`src/rtl/load_store_unit.sv`:
```
// Load/store unit between the pipeline and a synchronous single-port data memory.
// Handles sign/zero extension of loads and read-modify-write for sub-word stores.
module load_store_unit #(
   parameter int MEM_WORDS = 2048
) (
   input  logic        clk,
   input  logic        rst_n,
   input  logic        req_valid,
   output logic        req_ready,
   input  logic        req_write,
   input  logic [1:0]  req_size,
   input  logic        req_unsigned,
   input  logic [31:0] req_addr,
   input  logic [31:0] req_wdata,
   output logic        resp_valid,
   output logic [31:0] resp_rdata,
   output logic        resp_err,
   output logic [31:0] DMAddress,
   output logic [31:0] DMrd2,
   output logic        DMMemRead,
   output logic        DMMemWrite,
   input  logic [31:0] DMReadData
);

   typedef enum logic [2:0] {IDLE, ERR, RD, CAP, MERGE, WR, RESP} state_t;

   localparam logic [1:0]  SZ_BYTE = 2'b00;
   localparam logic [1:0]  SZ_HALF = 2'b01;
   localparam logic [1:0]  SZ_WORD = 2'b10;
   localparam logic [29:0] WORD_LIMIT = 30'(MEM_WORDS);

   state_t      state, next_state;
   logic        ready_en;
   logic        accept;
   logic        req_bad;

   logic        write_q;
   logic        unsigned_q;
   logic [1:0]  size_q;
   logic [31:0] addr_q;
   logic [31:0] wdata_q;

   logic [7:0]  byte_sel;
   logic [15:0] half_sel;
   logic [31:0] load_ext;
   logic [31:0] merged;

   logic        resp_valid_d, resp_err_d, mem_read_d, mem_write_d;
   logic [31:0] resp_rdata_d, dm_addr_d, dm_wdata_d;

   // Ready stays low until one edge after reset release, then tracks IDLE.
   assign req_ready = ready_en && (state == IDLE);
   assign accept    = req_valid && req_ready;

   always_comb begin
      req_bad = 1'b0;
      case (req_size)
         SZ_HALF: req_bad = req_addr[0];
         SZ_WORD: req_bad = |req_addr[1:0];
         SZ_BYTE: req_bad = 1'b0;
         default: req_bad = 1'b1;
      endcase
      if (req_addr[31:2] >= WORD_LIMIT) req_bad = 1'b1;
   end

   // Little-endian lane selection and extension of the word returned by memory.
   always_comb begin
      case (addr_q[1:0])
         2'd0:    byte_sel = DMReadData[7:0];
         2'd1:    byte_sel = DMReadData[15:8];
         2'd2:    byte_sel = DMReadData[23:16];
         default: byte_sel = DMReadData[31:24];
      endcase
      half_sel = addr_q[1] ? DMReadData[31:16] : DMReadData[15:0];
      case (size_q)
         SZ_BYTE: load_ext = {{24{~unsigned_q & byte_sel[7]}}, byte_sel};
         SZ_HALF: load_ext = {{16{~unsigned_q & half_sel[15]}}, half_sel};
         default: load_ext = DMReadData;
      endcase
   end

   always_comb begin
      merged = DMReadData;
      if (size_q == SZ_BYTE) begin
         case (addr_q[1:0])
            2'd0:    merged[7:0]   = wdata_q[7:0];
            2'd1:    merged[15:8]  = wdata_q[7:0];
            2'd2:    merged[23:16] = wdata_q[7:0];
            default: merged[31:24] = wdata_q[7:0];
         endcase
      end else if (addr_q[1]) begin
         merged[31:16] = wdata_q[15:0];
      end else begin
         merged[15:0] = wdata_q[15:0];
      end
   end

   // Next state plus the values every registered output takes in that state.
   always_comb begin
      // NOTE: every signal gets a default before the case so no path leaves it unassigned and infers a latch.
      next_state   = state;
      resp_valid_d = 1'b0;
      resp_err_d   = 1'b0;
      resp_rdata_d = '0;
      mem_read_d   = 1'b0;
      mem_write_d  = 1'b0;
      dm_addr_d    = DMAddress;
      dm_wdata_d   = DMrd2;
      case (state)
         IDLE: begin
            if (accept) begin
               if (req_bad) begin
                  next_state   = ERR;
                  resp_valid_d = 1'b1;
                  resp_err_d   = 1'b1;
               end else if (req_write && req_size == SZ_WORD) begin
                  next_state  = WR;
                  mem_write_d = 1'b1;
                  dm_addr_d   = {2'b00, req_addr[31:2]};
                  dm_wdata_d  = req_wdata;
               end else begin
                  next_state = RD;
                  mem_read_d = 1'b1;
                  dm_addr_d  = {2'b00, req_addr[31:2]};
               end
            end
         end
         ERR:  next_state = IDLE;
         RD:   next_state = write_q ? MERGE : CAP;
         CAP: begin
            next_state   = RESP;
            resp_valid_d = 1'b1;
            resp_rdata_d = load_ext;
         end
         MERGE: begin
            next_state  = WR;
            mem_write_d = 1'b1;
            dm_wdata_d  = merged;
         end
         WR: begin
            next_state   = RESP;
            resp_valid_d = 1'b1;
         end
         RESP:    next_state = IDLE;
         default: next_state = IDLE;
      endcase
   end

   always_ff @(posedge clk or negedge rst_n) begin
      if (!rst_n) begin
         // NOTE: sequential state uses non-blocking assignments so all flops update together at the edge.
         state      <= IDLE;
         ready_en   <= 1'b0;
         resp_valid <= 1'b0;
         resp_err   <= 1'b0;
         resp_rdata <= '0;
         DMMemRead  <= 1'b0;
         DMMemWrite <= 1'b0;
         DMAddress  <= '0;
         DMrd2      <= '0;
      end else begin
         state      <= next_state;
         ready_en   <= 1'b1;
         resp_valid <= resp_valid_d;
         resp_err   <= resp_err_d;
         resp_rdata <= resp_rdata_d;
         DMMemRead  <= mem_read_d;
         DMMemWrite <= mem_write_d;
         DMAddress  <= dm_addr_d;
         DMrd2      <= dm_wdata_d;
      end
   end

   always_ff @(posedge clk or negedge rst_n) begin
      if (!rst_n) begin
         write_q    <= 1'b0;
         unsigned_q <= 1'b0;
         size_q     <= SZ_BYTE;
         addr_q     <= '0;
         wdata_q    <= '0;
      end else if (accept) begin
         write_q    <= req_write;
         unsigned_q <= req_unsigned;
         size_q     <= req_size;
         addr_q     <= req_addr;
         wdata_q    <= req_wdata;
      end
   end

endmodule

```
`config.mk`:
```
export PLATFORM = ihp-sg13g2
export DESIGN_NAME = load_store_unit
export DESIGN_NICKNAME = d
export VERILOG_FILES = /design/src/rtl/load_store_unit.sv
export SDC_FILE = /design/constraint.sdc
export NUM_CORES = 1
export LEC_CHECK = 0
export BUFFER_PORTS_ARGS = -buffer_cell sg13g2_buf_4
export CAP_MARGIN = 0
export CORE_UTILIZATION = 51
export DETAILED_ROUTE_END_ITERATION = 6
export PLACE_DENSITY_LB_ADDON = 0.05
export SLEW_MARGIN = 30
export SYNTH_ARGS = -nofsm -noshare
export SYNTH_HDL_FRONTEND = slang
export SYNTH_SLANG_ARGS = --single-unit
```
`constraint.sdc`:
```
create_clock -name clk -period 2.8 [get_ports clk]
set_input_delay 0 -clock clk [delete_from_list [all_inputs] [get_ports clk]]
set_output_delay 0 -clock clk [all_outputs]
set_load 0.01 [all_outputs]
```
# ---- Yosys cells after proc, flatten, opt, wreduce, memory -nomap -nowiden
# Index checks and enable logic that the tools add are counted.
dict set report totals {
  register_bits 124
  input_bits 103
  output_inout_bits 101
}
dict set report op_classes {
  magnitude_cmp 1
  n_eq_ne 12
  n_mux 34
  n_bitwise 4
  n_reduce_logical 13
}
# cell n
set op_table {}
lappend op_table {{32-bit two-way mux} 5}
lappend op_table {{32-bit one-hot mux with 2 select lines} 2}
lappend op_table {{16-bit two-way mux} 3}
lappend op_table {{8-bit two-way mux} 4}
lappend op_table {{30-bit by 12-bit greater-or-equal comparator with 1-bit output (second input constant)} 1}
lappend op_table {{8-bit one-hot mux with 3 select lines} 1}
lappend op_table {{3-bit two-way mux} 4}
lappend op_table {{3-bit one-hot mux with 4 select lines} 1}
lappend op_table {{1-bit two-way mux} 11}
lappend op_table {{2-bit by 1-bit equality test with 1-bit output (second input constant)} 3}
lappend op_table {{3-bit by 2-bit equality test with 1-bit output (second input constant)} 2}
lappend op_table {{3-bit equality test (second input constant)} 2}
lappend op_table {{2-bit logical NOT} 3}
lappend op_table {{2-bit equality test (second input constant)} 2}
lappend op_table {{2-bit inequality test (second input constant)} 2}
lappend op_table {{1-bit one-hot mux with 2 select lines} 2}
lappend op_table {{4-bit AND reduction} 1}
lappend op_table {{2-bit OR reduction} 2}
lappend op_table {{1-bit logical AND} 3}
lappend op_table {{3-bit logical NOT} 1}
lappend op_table {{1-bit one-hot mux with 3 select lines} 1}
lappend op_table {{3-bit AND reduction} 1}
lappend op_table {{3-bit OR reduction} 1}
lappend op_table {{1-bit bitwise AND} 2}
lappend op_table {{other kinds (3)} 4}

# ---- Depth between registers and ports, before layout
# Gate-level depths: netlist of the first run.
dict set report logic_depth {
  ltp_word 6
  depth_mapped 8
}

# ---- Worst setup path before layout of the first run
# No wires, ideal clock.
dict set report synth_timing {
  path_type {register to register}
  startpoint {reg state[2]}
  endpoint {reg DMrd2[0]}
  arrival_time_ns 0.985
  t_required_ns 2.675
  slack_ns 1.689
  path_stages_with_launch 9
  path_buffers 3
  period_less_slack_ns 1.111
  cell_sequence {dfrbpq_1 -> buf_4 -> nor2b_1 -> nand4_1 -> or4_1 -> buf_8 -> buf_16 -> o21ai_1 -> nand3_1}
}
dict set report synth_via {
  elab_chain_cells 5
  elab_cells_between_ends 10
  classes_between {eq/ne (4); mux (1); reduce/logical (5)}
}
# element line_no
set synth_lines {}
lappend synth_lines {{start, declared} 32} ;# state_t state, next_state;
lappend synth_lines {{start signal, assigned} 162} ;# state <= next_state;
lappend synth_lines {{3-bit logical NOT} {52, 109}}
lappend synth_lines {{1-bit logical AND} 52} ;# assign req_ready = ready_en && (state == IDLE);
lappend synth_lines {{1-bit logical AND} 53} ;# assign accept = req_valid && req_ready;
lappend synth_lines {{2-bit inequality test (no line)} n/a}
lappend synth_lines {{4-bit AND reduction (no line)} n/a}
lappend synth_lines {{end signal, assigned} 170} ;# DMrd2 <= dm_wdata_d;
lappend synth_lines {{end, declared} 19} ;# output logic [31:0] DMrd2,
# Several ways; a longest one is shown, not always the timed one.
# A chain may end at the register's enable or synchronous reset.

# ---- Worst setup path after layout of the first run
dict set report layout_timing {
  startpoint {reg state[2]}
  endpoint {reg DMrd2[18]}
}
# Same word-level chain as after synthesis.

==> results of run 1 <==
synthesized netlist by cell type (all sizes together):
| cell | number |
|---|---|
| mux4 | 1 |
| a21oi | 57 |
| nand4 | 17 |
| o21ai | 44 |
| mux2 | 48 |
| dfrbpq | 124 |
| and2 | 39 |
| tiehi | 1 |
| a22oi | 39 |
| nor3 | 4 |
| nand3b | 4 |
| inv | 10 |
| or2 | 2 |
| tielo | 1 |
| nand3 | 26 |
| nor2 | 23 |
| nand2b | 5 |
| or3 | 1 |
| a221oi | 7 |
| a21o | 11 |
| nor2b | 15 |
| or4 | 1 |
| nand2 | 40 |
| buf | 60 |
| and3 | 17 |
| nor4 | 6 |
through the flow:
stage	std cells	util, %
2_1_floorplan	604	-
3_3_place_gp	827	66.2
3_5_place_dp	827	66.2
4_1_cts	972	80.5
5_1_grt	972	80.5
6_report	972	80.5
routing by layer:
layer / share of wire, % / GRT usage (%)
Metal5: 0.46 / 0
Metal3: 41 / 18.3
Metal4: 5.1 / 0.937
Metal2: 53 / 32.9
critical path, cell delays in order (launching register included):
cell and delay (ns):
dfrbpq_1 0.23, nor2b_1 0.11, nand4_1 0.19, nor4_2 0.21, buf_1 0.21, buf_1 0.20, buf_1 0.21, nand4_1 0.18
nand3_1 0.08, dlygate4sd3_1 0.37
logic make-up (layout without fill, tap and decap cells):
kind of cell,count (synthesis),count (layout),synth area share (%)
AO/OA/AOI/OAI,158,158,14.1
buffers and inverters,70,438,6.61
multiplexers,49,49,8.14
other,2,3,0.130
AND/OR/NAND/NOR,200,200,16.6
flip-flops,124,124,54.4
flip-flops by register name (all words and copies together) (netlist names), 2 cells and up:
signal      cells
resp_rdata     32
wdata_q        16
state           3
DMAddress      30
addr_q          2
size_q          2
DMrd2          32
cell type report:
type / instances / area, sq um
clock buffers: 49 / 1500
clock inverters: 4 / 21.8
fillers: 748 / 4130
inverters: 10 / 54.4
multi-input cells: 407 / 4350
flip-flops and latches: 124 / 6070
tie cells: 3 / 21.8
repair buffers: 375 / 5020
power breakdown:
group	switching, mW	total (mW)	internal, mW
logic	1.05	2.07	1.02
registers	0.213	3.17	2.96
clock network	0.683	2.38	1.69
how the worst max path moves through the flow:
stage / slack, ns / startpoint / cells past startpoint / to
after global placement: 1.26 / state[2] / 8 / DMrd2[19]
after global routing: 0.56 / state[2] / 9 / DMrd2[18]
after detailed placement: 1.12 / state[2] / 8 / DMrd2[30]
after CTS: 0.79 / state[2] / 8 / DMrd2[17]
final: 0.68 / state[2] / 9 / DMrd2[18]
after floorplan: 1.69 / state[2] / 8 / DMrd2[0]
==> metrics, run 1 <==
clk buf depth=3; nets=1073; leading area contributor after synthesis=dfrbpq_1; DRC viols=0; RD Place Congestion=0.555; final setup fails=0; status=finished with violations; kind of critical path=reg -> reg; Overflow after GRT=0; commonest non-fill, non-tap cells in the layout=201 x buf_4, 124 x dfrbpq_1, 92 x dlygate4sd3_1, 82 x buf_1, 57 x a21oi_1; CTS tree=built; RSZ-0062 raised after global routing=false; final worst-path setup slack=0.679 ns; Leak=450 nW; Max Freq=472 MHz; initial DRC count=484; number of hold buffers added after cts=92; total track usage=12.6%; Syn. warnings=1; via count=6083; worst hold path class=in -> reg; Post-Syn Area=11200 sq um; failing checks=max-fanout violations; HPWL Detailed=22.7 mm; Post-Route Skew=0.0116 ns; global-route wire length before repair=47.6 mm; DRT Pass-1 Iters=5; antenna viol nets, final=0; worst slack, placed=1.12 ns; worst path arrival time=2.36 ns; Worst R2R End=DMrd2[18]; endpoint type of the worst setup path=register; crit path launch type=register; CTS clk-pin slew, worst paths=0.02 ns; max-fanout violation count=1; Rel. slew slack=80.8%; Final Hold Vio Count=0; Min-Delay Endpoint=DMAddress[0]; Post-Syn Instances=603; Mapped Avg Cell Area=18.5 sq um; num rows=38; antenna violations before repair=0; Final Total Pwr=7.62 mW; buffers added on ports=201; initial core utilization=52.8%; Ant. Diodes=0; CTS resizes=0; wire per inst=32.3 um; share of the synthesized area in the top cell type=54.4%; Worst Reg2Reg Path Length in Cells=9; TAP cells=0; Hold Startpoint=req_addr[23]; Core Region=21200 sq um; Setup TNS=0 ns; cell area after layout=17000 sq um; vias in the first global route=6292; top post-synthesis cells by area=dfrbpq_1 54%, mux2_1 7.8%, a21oi_1 4.6%; crit path max fanout=8; most common cell after layout, fill and taps aside=buf_4; MaxCap Viol Count=0; PwrDens=447 nW/um^2; Root Driver=buf_8; Worst-Skew Late Latency=0.37 ns; Metal3 wire len=12.9 mm; die width=183 um; die area=33500 sq um; library cells used by synthesis=34; clk sinks=124; vias per std cell=6.26; Area Growth Syn to Fin=52.5%; sequential fraction of the synthesis area=54.4%; Reg2Reg Setup Slack=0.68 ns; Post-CTS Setup Inserts=0; pin count of the biggest net entering global routing=17; Metal4 WL=1.60 mm; Fin Hold WS=0.0256 ns; Metal2 WL=16.7 mm; drt total wl=31.4 mm; Post-DP Area=14000 sq um; I/O pin total=204; clock buffer count from CTS=49; critical path required time=3.04 ns; die height=183 um; Slew Viols, Final=0; fin crit share=75.7%; reg2reg start=state[2]; hold depth=5; FF+latch count, synth=124; share of cells above drive strength 1=26.2%; Worst VDD drop=7450 uV; H-tree levels=5; Least-Margin Pin Slew=0.481 ns; Final min period=2.12 ns
Power figures use the tool's default switching activity.
==> run 2, diff against run 1 <==
--- a/config.mk
+++ b/config.mk
@@ -7,7 +7,7 @@
 export LEC_CHECK = 0
 export BUFFER_PORTS_ARGS = -buffer_cell sg13g2_buf_4
 export CAP_MARGIN = 0
-export CORE_UTILIZATION = 51
+export CORE_UTILIZATION = 48
 export DETAILED_ROUTE_END_ITERATION = 6
 export PLACE_DENSITY_LB_ADDON = 0.05
 export SLEW_MARGIN = 30
==> constraint.sdc (replaced) <==
create_clock -name clk -period 1.9 [get_ports clk]
set_input_delay 0 -clock clk [delete_from_list [all_inputs] [get_ports clk]]
set_output_delay 0 -clock clk [all_outputs]
set_load 0.01 [all_outputs]
==> run 2 against run 1 <==
  * The flow still finishes with violations (max-fanout violations)
  * Clock power is 47% higher
  * Sequential share of layout area fell by 0.19 points
  * Worst hold slack got worse by 0.0038 ns
  * Fmax increased by 17%
  * Setup slack got worse by 0.59 ns
  * Cell area grew 0.52%
  * Sequential power rose by 47%
  * Global-route usage decreased by 0.81 points
  * Combinational power grew 45%
  * Die area grew 5.0%
  * Final cell count grew 1.3%
  * Sequential cell count stayed put
==> metrics, run 2 (synthesis gave the netlist of run 1 again) <==
Largest regs=DMrd2 (32), resp_rdata (32), DMAddress (30); sequential share of power=41.8%; antenna violations before repair=0; HPWL Detailed=23.4 mm; via count=6012; Slew Viols, Final=0; most common cell after layout, fill and taps aside=buf_4; status=finished with violations; wire per inst=31.8 um; Final Util=76.4%; clk buf depth=3; Clk network pwr share=31.4%; critical path's largest stage delay=0.39 ns; Critical Path Most Common Cell=buf_2; share of cells above drive strength 1=26.5%; crit path max fanout=8; Final Total Pwr=11.2 mW; die height=188 um; Final Hold Vio Count=0; Post-Route Skew=0.00618 ns; DRC viols=0; nets=1086; fill count=874; kind of critical path=reg -> reg; Max Freq=552 MHz; Least-Margin Pin Slew=0.467 ns; fin crit share=95.3%; vias per std cell=6.10; critical path required time=2.15 ns; worst path arrival time=2.06 ns; total track usage=11.8%; drt total wl=31.4 mm; MaxCap Viol Count=0; clock buffer count from CTS=49; failing checks=max-fanout violations; die width=188 um; num rows=39; Core Region=22400 sq um; initial core utilization=49.8%; Rel. slew slack=81.4%; Worst VDD drop=11900 uV; Leak=517 nW; Ant. Diodes=0; I/O pin total=204; die area=35200 sq um; RD Place Congestion=0.592; worst hold path class=in -> reg; antenna viol nets, final=0; CTS clk-pin slew, worst paths=0.02 ns; clk sinks=124; CP Cell Sequence=nor2_2 > nand4_1 > or4_1 > buf_2 > buf_2 > o21ai_1 > nand3_1 > dlygate4sd3_1; internal power=8.34 mW; vias in the first global route=6301; Area Growth Syn to Fin=53.3%; final setup fails=0; crit path launch type=register; Sw Ratio=25.4%; Worst-Skew Late Latency=0.37 ns; endpoint type of the worst setup path=register; RSZ-0062 raised after global routing=false; global-route wire length before repair=47.1 mm; worst slack, placed=0.343 ns; Root Driver=buf_8; CP max-delay cell=dlygate4sd3_1; commonest non-fill, non-tap cells in the layout=203 x buf_4, 124 x dfrbpq_1, 92 x buf_1, 89 x dlygate4sd3_1, 57 x a21oi_1; H-tree levels=5; PwrDens=653 nW/um^2; max-fanout violation count=1; CTS tree=built; Final min period=1.81 ns; CP delay by family, top=simple AND/OR/NAND/NOR gates; Setup TNS=0 ns; DRT Pass-1 Iters=4; pin count of the biggest net entering global routing=17; buffers added on ports=201; CP Buf/Inv Count=3; Overflow after GRT=0; part of the power in combinational logic=26.8%; TAP cells=0; Switching Power=2.84 mW; initial DRC count=508; final worst-path setup slack=0.0889 ns
## run 2: changes by cell type in the layout (fill, tap and decap cells not counted)
cell	delta
buf_1	+10
buf_2	+4
buf_4	+2
dlygate4sd3_1	-3
## run 2: path summary, 6_finish.rpt
path                               start             to  slack [ns]  cells past startpoint
min in group asynchronous          rst_n  DMAddress[22]        0.23                      2
max in group asynchronous          rst_n     wdata_q[5]        1.02                      5
min                         req_addr[23]       resp_err        0.02                      4
max                             state[0]      DMrd2[23]        0.09                      8
min reg2reg                DMAddress[11]  DMAddress[11]        0.27                      1
max reg2reg                     state[0]      DMrd2[23]        0.09                      8
## run 2: repair_timing
item / 4_1_cts / 5_1_grt
setup buffers: 0 / 12
endpoints found under the setup margin: 0 / 4
gates resized for setup: 0 / 2
hold endpoints to repair: 103 / 0
hold buffers: 89 / 0
## run 2: metrics by stage
stage	cell area, sq um	hold slack (ns)	cells
floorplan	11200	0.0970	604
global placement	14100	0.195	831
detailed placement	14100	0.196	831
CTS	17000	0.00753	973
global route	17100	0.0133	985
finish	17100	0.0218	985
## run 2: layout make-up
cell class	count	area, sq um	area share, %
sequential	124	6070	35.5
timing repair buffer	388	5100	29.8
multi-input combinational	407	4350	25.4
clock buffer	49	1500	8.78
inverter	10	54.4	0.318
clock inverter	4	21.8	0.127
tie	3	21.8	0.127
## run 2: power groups by stage
stage | registers, mW | clock network [mW] | logic [mW]
final | 4.67 | 3.51 | 3.00
after floorplan | 4.61 | 0 | 1.74
after CTS | 4.67 | 3.51 | 2.95
after detailed placement | 4.69 | 0 | 2.73
after global placement | 4.69 | 0 | 2.65
after global routing | 4.73 | 3.66 | 3.26
## run 2: worst min-delay path: stages
cell      delay [ns]
buf_4           0.07
nand2b_1        0.07
nor4_1          0.06
nor2_1          0.11
## run 2: layer usage
layer	up-vias	wire, um	track usage (%)
Metal1	3005	-	-
Metal4	0	1100	0.402
Metal5	-	0	0
Metal3	197	13500	17.9
Metal2	2810	16700	30.3
==> run 3, diff against run 2 <==
--- a/config.mk
+++ b/config.mk
@@ -7,7 +7,8 @@
 export LEC_CHECK = 0
 export BUFFER_PORTS_ARGS = -buffer_cell sg13g2_buf_4
 export CAP_MARGIN = 0
-export CORE_UTILIZATION = 48
+export CORE_UTILIZATION = 28
+export CTS_CLUSTER_SIZE = 7
 export DETAILED_ROUTE_END_ITERATION = 6
 export PLACE_DENSITY_LB_ADDON = 0.05
 export SLEW_MARGIN = 30
==> run 3 against run 2 <==
  * The run still ends with max-fanout violations unresolved
  * Final cell count up 0.41%
  * Sequential power about the same
  * Clock skew about the same
  * Wire length up 6.4%
  * Global-route usage down 3.8 points
==> metrics, run 3 (synthesis gave the netlist of run 1 again) <==
status=finished with violations; failing checks=max-fanout violations; wire per inst=33.7 um; clk sinks=124; final setup fails=0; final worst-path setup slack=0.147 ns; fin crit share=92.3%; Core Region=39200 sq um; CP endpoint=DMrd2[20]; global-route wire length before repair=49.1 mm; Leak=1530 nW; sequential share of power=41.6%; buffers added on ports=201; Least-Margin Pin Slew=0.468 ns; Post-DP Area=14100 sq um; crit path launch type=register; fill count=2326; Switching Power=2.84 mW; crit path max fanout=8; Overflow after GRT=0; Slew Viols, Final=0; Final Total Pwr=11.2 mW; vias in the first global route=6468; antenna violations before repair=0; max-fanout violation count=1; reg2reg start=addr_q[1]; CP startpoint=addr_q[1]; HPWL Detailed=26.5 mm; CTS clk-pin slew, worst paths=0.02 ns; Register Area=6070 sq um; Post-Route Skew=0.00609 ns; nets=1090; CTS tree=built; Rel. slew slack=81.3%; commonest non-fill, non-tap cells in the layout=202 x buf_4, 124 x dfrbpq_1, 96 x dlygate4sd3_1, 88 x buf_1, 57 x a21oi_1; Largest regs=DMrd2 (32), resp_rdata (32), DMAddress (30); Area Growth Syn to Fin=54.1%; I/O pin total=204; H-tree levels=5; drt total wl=33.4 mm; part of the power in combinational logic=27.2%; kind of critical path=reg -> reg; die height=235 um; TAP cells=0; Multi-input gate area=4350 sq um; die width=235 um; Setup TNS=0 ns; internal power=8.40 mW; clk buf depth=3; num rows=52; Worst-Skew Late Latency=0.36 ns; MaxCap Viol Count=0; endpoint type of the worst setup path=register; Worst Reg2Reg Path Length in Cells=8; cell area after layout=17200 sq um; DRT Pass-1 Iters=4; Root Driver=buf_8; antenna viol nets, final=0; Worst VDD drop=21800 uV; Clk network pwr share=31.1%; Sw Ratio=25.3%; Final Hold Vio Count=0; via count=5905; die area=55100 sq um; initial core utilization=28.5%; most common cell after layout, fill and taps aside=buf_4; share of cells above drive strength 1=26.5%; worst slack, placed=0.407 ns; worst path arrival time=2.00 ns; PwrDens=653 nW/um^2; Worst R2R End=DMrd2[20]; pin count of the biggest net entering global routing=17; worst hold path class=in -> reg; RSZ-0062 raised after global routing=false; Final min period=1.75 ns; Final Util=44.0%; critical path required time=2.14 ns; initial DRC count=285; DRC viols=0; total track usage=8.00%; Max Freq=570 MHz; RD Place Congestion=0.584; vias per std cell=5.97; clock buffer count from CTS=49; Ant. Diodes=0; Reg2Reg Setup Slack=0.15 ns
run 3: cell types whose count changed in the layout (fill, tap and decap cells not counted), sizes merged:
| cell | change |
|---|---|
| buf | -3 |
| dlygate4sd3 | +7 |
run 3: area by class of cell:
class	count	area share [%]
Clock buffer	49	8.74
Sequential cell	124	35.3
Inverter	10	0.316
Clock inverter	4	0.126
Timing Repair Buffer	392	30.2
Multi-Input combinational cell	407	25.3
Tie cell	3	0.126
run 3: routing by layer:
| metal | GRT usage (%) | wire length (um) |
|---|---|---|
| Metal2 | 18.3 | 16700 |
| Metal3 | 14.0 | 16100 |
| Metal4 | 0.0791 | 531 |
| Metal5 | 0 | 0 |
run 3: what timing repair did:
action	4_1_cts	5_1_grt
hold endpoints to repair	101	0
endpoints found under the setup margin	0	7
setup buffers	0	6
gates resized for setup	0	1
hold buffers	96	0
run 3: critical path: stages (launching register included):
cell and delay [ns]:
dfrbpq_1 0.25, buf_1 0.15, inv_1 0.13, a21oi_1 0.10, buf_1 0.23, mux2_1 0.23, nand2_1 0.07, nand3_1 0.07
dlygate4sd3_1 0.39
run 3: power groups by stage:
stage                     Sequential (mW)  Combinational [mW]  Clock (mW)
after global placement               4.72                2.78           0
final                                4.68                3.06        3.50
after detailed placement             4.71                2.81           0
after global routing                 4.75                3.36        3.67
after floorplan                      4.61                1.74           0
after CTS                            4.70                3.07        3.54
run 3: how the worst min path moves through the flow:
| stage | slack [ns] | start | to | cells past startpoint |
|---|---|---|---|---|
| floorplan | 0.1 | rst_n | DMAddress[0] | 0 |
| global placement | 0.20 | req_unsigned | unsigned_q | 2 |
| detailed placement | 0.20 | req_addr[6] | DMAddress[4] | 2 |
| CTS | 0.02 | req_addr[22] | resp_err | 5 |
| global route | 0.05 | req_addr[22] | resp_err | 5 |
| finish | 0.05 | req_addr[21] | resp_err | 5 |
run 3: stage by stage:
step / hold slack (ns) / cells
floorplan: 0.0970 / 604
global placement: 0.196 / 834
detailed placement: 0.196 / 834
CTS: 0.0239 / 983
global route: 0.0494 / 989
finish: 0.0473 / 989
